===== src/rtl/detect_event_logger.sv =====
// detect_event_logger
// Sits behind the serial pattern detector. On each detection it stores a
// record made of a free-running timestamp and the most recent WIN input bits.
// Records go into a small FIFO that a consumer drains over valid/ready.
// Detections that arrive while the FIFO is full are dropped and counted.
module detect_event_logger #(
    parameter int WIN   = 8,
    parameter int TS_W  = 16,
    parameter int DEPTH = 4
) (
    input  logic                 clk,
    input  logic                 rst,
    input  logic                 in_bit,
    input  logic                 det,
    output logic                 rec_valid,
    input  logic                 rec_ready,
    output logic [TS_W+WIN-1:0]  rec_data,
    output logic                 overflow,
    output logic [7:0]           drop_cnt,
    input  logic                 clr_ovf
);

    localparam int AW = $clog2(DEPTH);
    localparam int RW = TS_W + WIN;
    localparam logic [AW:0] FULL_COUNT = (AW+1)'(DEPTH);

    logic [WIN-1:0]  hist_reg;
    logic [WIN-1:0]  hist_next;
    logic [TS_W-1:0] ts_reg;
    logic [RW-1:0]   mem [DEPTH];
    logic [AW-1:0]   wr_ptr_reg;
    logic [AW-1:0]   rd_ptr_reg;
    logic [AW:0]     count_reg;
    logic [AW:0]     count_next;
    logic            overflow_reg;
    logic [7:0]      drop_cnt_reg;
    logic [7:0]      drop_cnt_inc;

    logic full;
    logic pop;
    logic push;
    logic drop;

    // History including the bit sampled at this edge; this is what a record captures.
    assign hist_next = {hist_reg[WIN-2:0], in_bit};

    // rec_valid depends only on the count register, so rec_ready never reaches it combinationally.
    assign full      = (count_reg == FULL_COUNT);
    assign rec_valid = (count_reg != '0);
    assign pop       = rec_valid & rec_ready;
    // A full FIFO that is being popped in the same cycle still has room for the new record.
    assign push      = det & (~full | pop);
    assign drop      = det & full & ~pop;

    assign drop_cnt_inc = (drop_cnt_reg == 8'hFF) ? drop_cnt_reg : drop_cnt_reg + 8'd1;

    assign overflow = overflow_reg;
    assign drop_cnt = drop_cnt_reg;

    // Head record is forced to zero whenever the FIFO is empty, so stale storage never shows.
    assign rec_data = rec_valid ? mem[rd_ptr_reg] : '0;

    // Occupancy update: simultaneous push and pop leaves the count unchanged.
    always_comb begin
        count_next = count_reg;
        case ({push, pop})
            2'b10:   count_next = count_reg + (AW+1)'(1);
            2'b01:   count_next = count_reg - (AW+1)'(1);
            default: count_next = count_reg;
        endcase
    end

    // Record storage; contents need no reset because the output is gated by rec_valid.
    always_ff @(posedge clk) begin
        if (push) begin
            mem[wr_ptr_reg] <= {ts_reg, hist_next};
        end
    end

    // History shift register, timestamp counter and FIFO pointers.
    always_ff @(posedge clk or negedge rst) begin
        if (!rst) begin
            hist_reg   <= '0;
            ts_reg     <= '0;
            wr_ptr_reg <= '0;
            rd_ptr_reg <= '0;
            count_reg  <= '0;
        end else begin
            hist_reg  <= hist_next;
            ts_reg    <= ts_reg + TS_W'(1);
            count_reg <= count_next;
            if (push) begin
                wr_ptr_reg <= wr_ptr_reg + AW'(1);
            end
            if (pop) begin
                rd_ptr_reg <= rd_ptr_reg + AW'(1);
            end
        end
    end

    // Overflow flag and saturating drop counter; a drop in the clear cycle restarts the count at 1.
    always_ff @(posedge clk or negedge rst) begin
        if (!rst) begin
            overflow_reg <= 1'b0;
            drop_cnt_reg <= '0;
        end else if (drop) begin
            overflow_reg <= 1'b1;
            drop_cnt_reg <= clr_ovf ? 8'd1 : drop_cnt_inc;
        end else if (clr_ovf) begin
            overflow_reg <= 1'b0;
            drop_cnt_reg <= '0;
        end
    end

endmodule


===== config.mk =====
export PLATFORM = ihp-sg13g2
export DESIGN_NAME = detect_event_logger
export DESIGN_NICKNAME = d
export VERILOG_FILES = /design/src/rtl/detect_event_logger.sv
export SDC_FILE = /design/constraint.sdc
export NUM_CORES = 1
export LEC_CHECK = 0
export BUFFER_PORTS_ARGS = -buffer_cell sg13g2_buf_2
export CORE_MARGIN = 18
export CORE_UTILIZATION = 41
export DETAILED_ROUTE_END_ITERATION = 12
export PLACE_DENSITY = 0.61
export SLEW_MARGIN = 20
export SYNTH_ARGS = -nofsm -noshare
export SYNTH_HDL_FRONTEND = slang
export SYNTH_SLANG_ARGS = --single-unit

===== constraint.sdc =====
create_clock -name clk -period 2.7 [get_ports clk]
set_clock_uncertainty 0.05 [all_clocks]
set_input_delay 0.135 -clock clk [delete_from_list [all_inputs] [get_ports clk]]
set_output_delay 0.135 -clock clk [all_outputs]
set_load 0.01 [all_outputs]

==> impl_metrics.tcl, run 1 <==
set metrics [dict create \
    status "complete, but fails checks" \
    violations "fanout limit" \
    min_period_over_period_pct 65.55 \
    die_h_um 201.7 \
    relSlewSlack_pct 74.80 \
    grt_max_degree 17 \
    numCtsBuffers 49 \
    gp_congestion 0.4714 \
    n_antenna_cell 0 \
    p_per_area_nw_per_um2 555.2 \
    max_freq_mhz 565.0 \
    cts.clk_slew.worst_paths_ns 0.02 \
    cts_setup_buffers 0 \
    largest_register_ffs 96 \
    synthCells 436 \
    cap_viol_max_count 0 \
    worstHoldPathType "primary input to flop" \
    worstMarginPinSlew_ns 0.6320 \
    maxSlewViolCount 0 \
    cts_hold_buf 4 \
    seq_area_um2 6613 \
    clock_latency_ns 0.36 \
    placed_area_um2 11960 \
    vias 3547 \
    nets 623 \
    grt-ovfl-total 0 \
    io_buffers 39 \
    netlist-cell-type-count 32 \
    drtAntennaViolNets 0 \
    initial_core_util_pct 41.92 \
    drive_gt1_share_pct 15.11 \
    wl_per_cell_um 26.99 \
    worstPathArrival_ns 1.58 \
    critical_path_class "flop to output pin" \
    viasPerCell 5.703 \
    final_common_cell "dfrbpq_1" \
    synth_seq_cells 135 \
    nFillCells 1424 \
    routed_wirelength_mm 16.79 \
    cts_buffer_depth 3 \
    path_max_fanout 8 \
    setup_tns_ns 0 \
    drv_fanout 1 \
    nWellTaps 0 \
    drc_errors 0 \
    cts_root_buf "buf_8" \
    syn_area_um2 11250 \
    design_area_um2 13570 \
    total_leakage_power_nw 932.0 \
    core_um2 26840 \
    crit_path_end_kind "output pin" \
    multi_input_area_um2 3986 \
    ctsResizeCount 0 \
    cts_sinks 135 \
    hpwlAfterDp_mm 11.95 \
    cts_tree "built" \
    die_w_um 201.7 \
    avgSynthCellArea_um2 25.81 \
    die_area_um2 40660 \
    critPathRequiredTime_ns 2.52 \
    final_cell_mix "dfrbpq_1, mux2_1, tiehi, buf_2, buf_1" \
    drtPass1Iterations 4 \
    track_usage_pct 5.882 \
    yosysSeqAreaShare_pct 58.78 \
    layout_min_cycle_time_ns 1.770 \
    yosys_warnings 1 \
    pin_count 40 \
    setup_violations 0 \
    rsz0062_at_grt "no" \
    hold_viol 0 \
    pre_cts_ws_ns 1.031 \
    worstSetupStartpointType "flop" \
    antenna_found_initial 0 \
    grt_pass1_wl_mm 27.62 \
    ir_drop_mv 6.034 \
    area_growth_pct 20.58 \
    ctsHtreeMaxLevel 5 \
    yosys_most_used_dff "dfrbpq_1" \
    grt_pass1_vias 4062 \
    std_cell_rows 43 \
    fin_util_pct 50.55 \
    total_power_mw 7.532 \
    drt_iter0_drc 135 \
    setup_ws_ns 0.9301 \
]
==> area by class of cell <==
cell class,count,share of cell area (%)
sequential,135,48.75
clock inverter,7,0.2809
clock buffer,49,11.09
inverter,8,0.3210
tie,96,5.136
multi-input combinational,248,29.38
timing repair buffer,79,5.042
==> cells in the mapped netlist (all sizes together) (2+ instances only) <==
cell type / count / area (µm²)
dfrbpq: 135 / 6613
inv: 8 / 43.55
mux4: 24 / 914.5
nand4: 8 / 87.09
xnor2: 15 / 217.7
xor2: 3 / 43.55
nand2b: 5 / 50.80
buf: 44 / 600.6
or3: 2 / 25.40
nor3: 8 / 79.83
and2: 27 / 244.9
o21ai: 5 / 45.36
nor2: 8 / 65.32
nand2: 8 / 58.06
a21oi: 11 / 99.79
a21o: 2 / 25.40
nand3: 9 / 81.65
mux2: 97 / 1760
a221oi: 2 / 29.03
and4: 4 / 58.06
and3: 2 / 25.40
nor2b: 6 / 54.43
==> worst paths after layout <==
path | endpoint | start | slack (ns) | cells after the start
worst min register to register | hist_reg[2]$_DFF_PN0_ | hist_reg[1]$_DFF_PN0_ | 0.19 | 0
max in group asynchronous | rd_ptr_reg[1]$_DFFE_PN0P_ | rst | 1.75 | 4
worst max register to register | mem[2][6]$_DFFE_PP_ | count_reg[0]$_DFFE_PN0P_ | 1.05 | 5
min in group asynchronous | wr_ptr_reg[1]$_DFFE_PN0P_ | rst | 0.33 | 2
worst min-delay path | rd_ptr_reg[0]$_DFFE_PN0P_ | rec_ready | 0.08 | 4
worst max-delay path | rec_data[21] | rd_ptr_reg[0]$_DFFE_PN0P_ | 0.93 | 4
==> per-stage QoR <==
| step | std cells | hold WS, ns |
|---|---|---|
| after global placement | 562 | 0.1899 |
| after global routing | 622 | 0.1025 |
| after floorplan | 531 | 0.1172 |
| after CTS | 622 | 0.07254 |
| final | 622 | 0.08271 |
| after detailed placement | 562 | 0.1907 |
==> kinds of logic after synthesis <==
kind of cell	after synthesis	synth area share (%)
AOI/OAI and AO/OA	21	1.870
xor gates and xnor gates	18	2.322
buffers and inverters	52	5.725
DFF	135	58.78
muxes	121	23.77
other	1	0.06451
and+or+nand+nor	88	7.467
==> where the power goes <==
group | switching, mW | total, mW | internal (mW)
combinational | 0.572 | 1.55 | 0.977
clock | 0.717 | 2.48 | 1.76
sequential | 0.184 | 3.50 | 3.32
total | 1.47 | 7.53 | 6.06
==> layer usage <==
layer | wire length, µm | GRT usage, %
Metal2 | 8893 | 14.06
Metal3 | 7841 | 9.910
Metal4 | 54 | 0
Metal5 | 0 | 0
==> critical path, cell delays in order (launching register included) <==
cell	delay, ns
dfrbpq_1	0.28
buf_1	0.41
mux4_1	0.36
and2_1	0.09
buf_2	0.08
(Power assumes the default switching activity.)
==> run 2: changes to the inputs <==
--- a/config.mk
+++ b/config.mk
@@ -9,7 +9,7 @@
 export CORE_MARGIN = 18
 export CORE_UTILIZATION = 41
 export DETAILED_ROUTE_END_ITERATION = 12
-export PLACE_DENSITY = 0.61
+export PLACE_DENSITY = 0.64
 export SLEW_MARGIN = 20
 export SYNTH_ARGS = -nofsm -noshare
 export SYNTH_HDL_FRONTEND = slang
==> constraint.sdc (replaced) <==
create_clock -name clk -period 1.6 [get_ports clk]
set_clock_uncertainty 0.05 [all_clocks]
set_input_delay 0.08 -clock clk [delete_from_list [all_inputs] [get_ports clk]]
set_output_delay 0.08 -clock clk [all_outputs]
set_load 0.01 [all_outputs]
==> run 2 against run 1 <==
The flow still finishes with violations (fanout limit). Via count increased by 1.2%. Sequential cell count unchanged. Sequential share of layout area decreased by 0.39 points. Critical path depth unchanged. First-iteration DRC count increased by 19%. Core utilization increased by 0.43 points. Design area increased by 0.84%. Total power increased by 71%. Register-to-register slack got worse by 0.83 ns. Die area unchanged.
==> impl_metrics.tcl, run 2 (synthesis results as in run 1) <==
set metrics [dict create \
    path_max_fanout 7 \
    status "complete, but fails checks" \
    critPathRequiredTime_ns 1.47 \
    min_period_over_period_pct 91.73 \
    die_area_um2 40660 \
    die_h_um 201.7 \
    cts.clk_slew.worst_paths_ns 0.02 \
    cts_tree "built" \
    grt_pass1_vias 4103 \
    reg2reg_from "count_reg[2]$_DFFE_PN0P_" \
    r2r_cells 5 \
    crit_path_end_kind "output pin" \
    vias 3591 \
    worstSetupStartpointType "flop" \
    cpLargestDelayFamily "buffers and inverters" \
    pin_count 40 \
    relSlewSlack_pct 90.03 \
    io_buffers 39 \
    routed_wirelength_mm 16.93 \
    grt_pass1_wl_mm 27.09 \
    std_cell_rows 43 \
    ir_drop_mv 11.12 \
    wl_metal4_um 33 \
    setup_tns_ns 0 \
    slowest_stage "dfrbpq_2" \
    nets 629 \
    violations "fanout limit" \
    p_switching_mw 2.548 \
    hold_depth 5 \
    hp-start "rec_ready" \
    worstPathArrival_ns 1.34 \
    core_um2 26840 \
    routed-wl-metal3_mm 8.008 \
    total_leakage_power_nw 926.3 \
    numCtsBuffers 49 \
    die_w_um 201.7 \
    largest_register_ffs 96 \
    maxSlewViolCount 0 \
    wl_metal2_mm 8.888 \
    cpPeakStageDelay_ns 0.29 \
    crit_top_cell "buf_2" \
    cts_root_buf "buf_8" \
    worstHoldPathType "primary input to flop" \
    reg2reg_slack_ns 0.22 \
    layout_min_cycle_time_ns 1.468 \
    netSwitchingFraction_pct 19.83 \
    rsz0062_at_grt "no" \
    antenna_found_initial 0 \
    power_frac_clock_pct 32.6 \
    cts_sinks 135 \
    final_common_cell "dfrbpq_1" \
    min_to "drop_cnt[3]$_DFFE_PN0P_" \
    setup_violations 0 \
    nWellTaps 0 \
    worstMarginPinSlew_ns 0.2500 \
    drc_errors 0 \
    hold_viol 0 \
    viasPerCell 5.718 \
    clock_latency_ns 0.37 \
    area_growth_pct 21.59 \
    timing.rr.end "mem[0][16]$_DFFE_PP_" \
    dp.cells 565 \
    ctsHtreeMaxLevel 5 \
    initial_core_util_pct 41.92 \
    p_per_area_nw_per_um2 939.1 \
    finalNonFillerCells 628 \
    n_antenna_cell 0 \
    grt_max_degree 17 \
    max_freq_mhz 681.4 \
    cap_viol_max_count 0 \
    hpwlAfterDp_mm 12.02 \
    drv_fanout 1 \
    track_usage_pct 5.813 \
    p_seq_share_pct 46.2 \
    drive_gt1_share_pct 17.04 \
    cts_buffer_depth 3 \
    drtPass1Iterations 4 \
    critical_path_class "flop to output pin" \
    grt-ovfl-total 0 \
    cp.buffers_inverters 2 \
    drt_iter0_drc 160 \
    drtAntennaViolNets 0 \
    wl_per_cell_um 26.96 \
    worstPathCellList "buf_2 -> mux4_1 -> and2_1 -> buf_2" \
    p_int_mw 10.30 \
    comb_power_share_pct 21.2 \
    final_cell_mix "dfrbpq_1, mux2_1, tiehi, buf_2, buf_8" \
    gp_congestion 0.4957 \
]
## run 2: cell types whose count changed in the layout (fill, tap and decap cells not counted)
cell      change
buf_1         -6
buf_2         +5
buf_4         +6
buf_8         +1
dfrbpq_2      +1
dfrbpq_1      -1
## run 2: layer usage
metal | GRT usage (%) | share of wire [%] | vias up
Metal5 | 0 | 0 | -
Metal1 | - | - | 1960
Metal2 | 13.58 | 52 | 1614
Metal4 | 0.01085 | 0.19 | 0
Metal3 | 10.04 | 47 | 17
## run 2: area by class of cell
type / instances / area (µm²)
tie: 96 / 696.7
fill: 1428 / 13160
inverter: 8 / 43.55
clock inverter: 7 / 38.10
clock buffer: 49 / 1504
multi-input combinational: 248 / 3986
sequential: 135 / 6615
timing repair buffer: 85 / 796.5
## run 2: power groups by stage
stage                     logic, mW  registers, mW  clock network (mW)
after floorplan                2.28           5.80                   0
after global placement         2.70           5.95                   0
after detailed placement       2.71           5.98                   0
after CTS                      2.77           5.94                4.25
after global routing           2.94           6.00                4.41
final                          2.72           5.94                4.19
## run 2: how the worst max path moves through the flow
stage                              start                    to  slack, ns  cells after the start
5_1_grt         count_reg[2]$_DFFE_PN0P_           rec_data[8]       0.06                      7
6_report       rd_ptr_reg[0]$_DFFE_PN0P_           rec_data[1]       0.13                      4
4_1_cts        rd_ptr_reg[0]$_DFFE_PN0P_          rec_data[21]       0.12                      4
2_1_floorplan   count_reg[0]$_DFFE_PN0P_  mem[0][13]$_DFFE_PP_       0.42                      8
3_3_place_gp    count_reg[2]$_DFFE_PN0P_   mem[0][6]$_DFFE_PP_       0.25                      5
3_5_place_dp    count_reg[2]$_DFFE_PN0P_   mem[0][7]$_DFFE_PP_       0.20                      5
## run 2: worst register-to-register path: stages (launching register included)
cell and delay (ns):
dfrbpq_1 0.24, nand2b_2 0.11, o21ai_1 0.19, or3_1 0.28, buf_2 0.21, mux2_1 0.18
## run 2: what timing repair did
action,4_1_cts,5_1_grt
resized for setup,1,0
setup buffers,3,0
hold endpoints to repair,19,0
setup endpoints to repair,8,0
hold buffers,4,0
## run 2: metrics by stage
step | setup slack, ns | total power [mW] | hold WS [ns] | utilization (%) | cell area, µm²
global route | 0.06197 | 13.35 | 0.02372 | 50.97 | 13680
detailed placement | 0.2014 | 8.687 | 0.1567 | 44.84 | 12030
CTS | 0.1169 | 12.96 | 0.01470 | 50.97 | 13680
global placement | 0.2477 | 8.650 | 0.1523 | 44.84 | 12030
floorplan | 0.4247 | 8.079 | 0.06223 | - | 11940
finish | 0.1324 | 12.85 | 0.03715 | 50.97 | 13680
==> run 3: changes to the inputs <==
--- a/config.mk
+++ b/config.mk
@@ -6,10 +6,12 @@
 export NUM_CORES = 1
 export LEC_CHECK = 0
 export BUFFER_PORTS_ARGS = -buffer_cell sg13g2_buf_2
+export CAP_MARGIN = 15
 export CORE_MARGIN = 18
 export CORE_UTILIZATION = 41
 export DETAILED_ROUTE_END_ITERATION = 12
 export PLACE_DENSITY = 0.64
+export RECOVER_POWER = 100
 export SLEW_MARGIN = 20
 export SYNTH_ARGS = -nofsm -noshare
 export SYNTH_HDL_FRONTEND = slang
==> run 3 against run 2 <==
The run still ends with fanout limit unresolved. Clock power is essentially flat. Highest routed layer unchanged. Routed wire length shrank 0.20%. Fmax shrank 0.44%. Non-clock buffer count is the same. Combinational power shrank 3%. First-iteration DRC count grew 16%. Die area is the same. Register-to-register slack lost 0.06 ns. Global-route usage is the same. Worst hold slack lost 0.0049 ns.
==> impl_metrics.tcl, run 3 (synthesis results as in run 1) <==
set metrics [dict create \
    drv_fanout 1 \
    timing.rr.end "mem[0][7]$_DFFE_PP_" \
    wl_metal2_mm 8.858 \
    comb_power_share_pct 20.6 \
    track_usage_pct 5.813 \
    routed_wirelength_mm 16.90 \
    ir_drop_mv 11.10 \
    ctsHtreeMaxLevel 5 \
    maxSlewViolCount 0 \
    layout_min_cycle_time_ns 1.474 \
    violations "fanout limit" \
    path_max_fanout 7 \
    crit_path_end_kind "output pin" \
    cts_tree "built" \
    status "complete, but fails checks" \
    hp-start "rec_ready" \
    total_power_mw 12.76 \
    wl_per_cell_um 26.90 \
    critical_path_class "flop to output pin" \
    n_antenna_cell 0 \
    nWellTaps 0 \
    drt_iter0_drc 185 \
    top_layer_used "Metal4" \
    p_seq_share_pct 46.6 \
    worstMarginPinSlew_ns 0.3646 \
    die_w_um 201.7 \
    drtPass1Iterations 4 \
    drive_gt1_share_pct 10.03 \
    pin_count 40 \
    min_to "drop_cnt[3]$_DFFE_PN0P_" \
    critPathRequiredTime_ns 1.47 \
    relSlewSlack_pct 85.46 \
    initial_core_util_pct 41.92 \
    core_um2 26840 \
    wl_metal4_um 47 \
    vias 3570 \
    antenna_found_initial 0 \
    routed-wl-metal3_mm 7.990 \
    cts_root_buf "buf_8" \
    die_h_um 201.7 \
    rsz0062_at_grt "no" \
    numCtsBuffers 49 \
    die_area_um2 40660 \
    finalNonFillerCells 628 \
    gp_congestion 0.4957 \
    cts_sinks 135 \
    max_freq_mhz 678.4 \
    p_per_area_nw_per_um2 939.2 \
    reg2reg_from "count_reg[2]$_DFFE_PN0P_" \
    nets 629 \
    cts.clk_slew.worst_paths_ns 0.02 \
    setup_violations 0 \
    worstSetupStartpointType "flop" \
    p_int_mw 10.22 \
    netSwitchingFraction_pct 19.86 \
    grt_max_degree 17 \
    dp.cells 565 \
    cts_buffer_depth 3 \
    setup_tns_ns 0 \
    hold_depth 5 \
    power_frac_clock_pct 32.9 \
    r2r_cells 5 \
    total_leakage_power_nw 926.8 \
    p_switching_mw 2.533 \
    viasPerCell 5.685 \
    cap_viol_max_count 0 \
    fin_util_pct 50.60 \
    grt_pass1_vias 4103 \
    worstHoldPathType "primary input to flop" \
    min_period_over_period_pct 92.13 \
    reg2reg_slack_ns 0.16 \
    hold_viol 0 \
    final_common_cell "dfrbpq_1" \
    area_growth_pct 20.71 \
    nFillCells 1446 \
    drtAntennaViolNets 0 \
    io_buffers 39 \
    grt_pass1_wl_mm 27.09 \
    largest_register_ffs 96 \
    drc_errors 0 \
    grt-ovfl-total 0 \
    worstPathArrival_ns 1.34 \
    std_cell_rows 43 \
    final_cell_mix "dfrbpq_1, mux2_1, tiehi, buf_1, buf_8" \
    hpwlAfterDp_mm 12.02 \
    clock_latency_ns 0.37 \
]
## run 3: cell count changes in the layout (fill, tap and decap cells not counted), moves of 2 or more
cell	before	now
nor2_2	2	0
buf_1	28	69
nor2_1	6	8
buf_2	46	7
buf_4	6	4
## run 3: what timing repair did
action,in CTS,in global routing
endpoints found under the setup margin,8,0
hold endpoints to repair,19,0
hold buffers,4,0
setup buffers,3,0
gates resized for setup,1,0
## run 3: power groups by stage
stage | sequential, mW | combinational, mW | clock [mW]
after global routing | 6.00 | 2.85 | 4.41
after CTS | 5.94 | 2.77 | 4.25
after global placement | 5.95 | 2.70 | 0
after detailed placement | 5.98 | 2.71 | 0
final | 5.94 | 2.63 | 4.19
after floorplan | 5.80 | 2.28 | 0
## run 3: metrics by stage
| step | worst slack [ns] | hold WS [ns] | area (µm²) |
|---|---|---|---|
| after floorplan | 0.4247 | 0.06223 | 11940 |
| after global placement | 0.2477 | 0.1523 | 12030 |
| after detailed placement | 0.2014 | 0.1567 | 12030 |
| after CTS | 0.1169 | 0.01470 | 13680 |
| after global routing | 0.03284 | 0.01513 | 13580 |
| final | 0.1259 | 0.03225 | 13580 |
## run 3: critical path: stages (launching register included)
cell	delay [ns]
dfrbpq_2	0.29
buf_2	0.23
mux4_1	0.27
and2_1	0.10
buf_1	0.10
## run 3: worst max path at each step
stage / start / end / slack (ns) / cells after the start
3_3_place_gp: count_reg[2]$_DFFE_PN0P_ / mem[0][6]$_DFFE_PP_ / 0.25 / 5
3_5_place_dp: count_reg[2]$_DFFE_PN0P_ / mem[0][7]$_DFFE_PP_ / 0.20 / 5
4_1_cts: rd_ptr_reg[0]$_DFFE_PN0P_ / rec_data[21] / 0.12 / 4
2_1_floorplan: count_reg[0]$_DFFE_PN0P_ / mem[0][13]$_DFFE_PP_ / 0.42 / 8
6_report: rd_ptr_reg[0]$_DFFE_PN0P_ / rec_data[1] / 0.13 / 4
5_1_grt: count_reg[2]$_DFFE_PN0P_ / rec_data[8] / 0.03 / 7
## run 3: cell type report
cell class | instances | area [µm²] | share of cell area [%]
Multi-Input combinational cell | 248 | 3972 | 29.25
Clock inverter | 7 | 38.10 | 0.2806
Timing Repair Buffer | 85 | 711.2 | 5.237
Tie cell | 96 | 696.7 | 5.130
Sequential cell | 135 | 6615 | 48.71
Inverter | 8 | 43.55 | 0.3206
Clock buffer | 49 | 1504 | 11.08
## run 3: layer usage
| layer | vias to the layer above | GRT usage, % |
|---|---|---|
| Metal1 | 1959 | - |
| Metal2 | 1600 | 13.58 |
| Metal3 | 11 | 10.04 |
| Metal4 | 0 | 0.01085 |
| Metal5 | - | 0 |
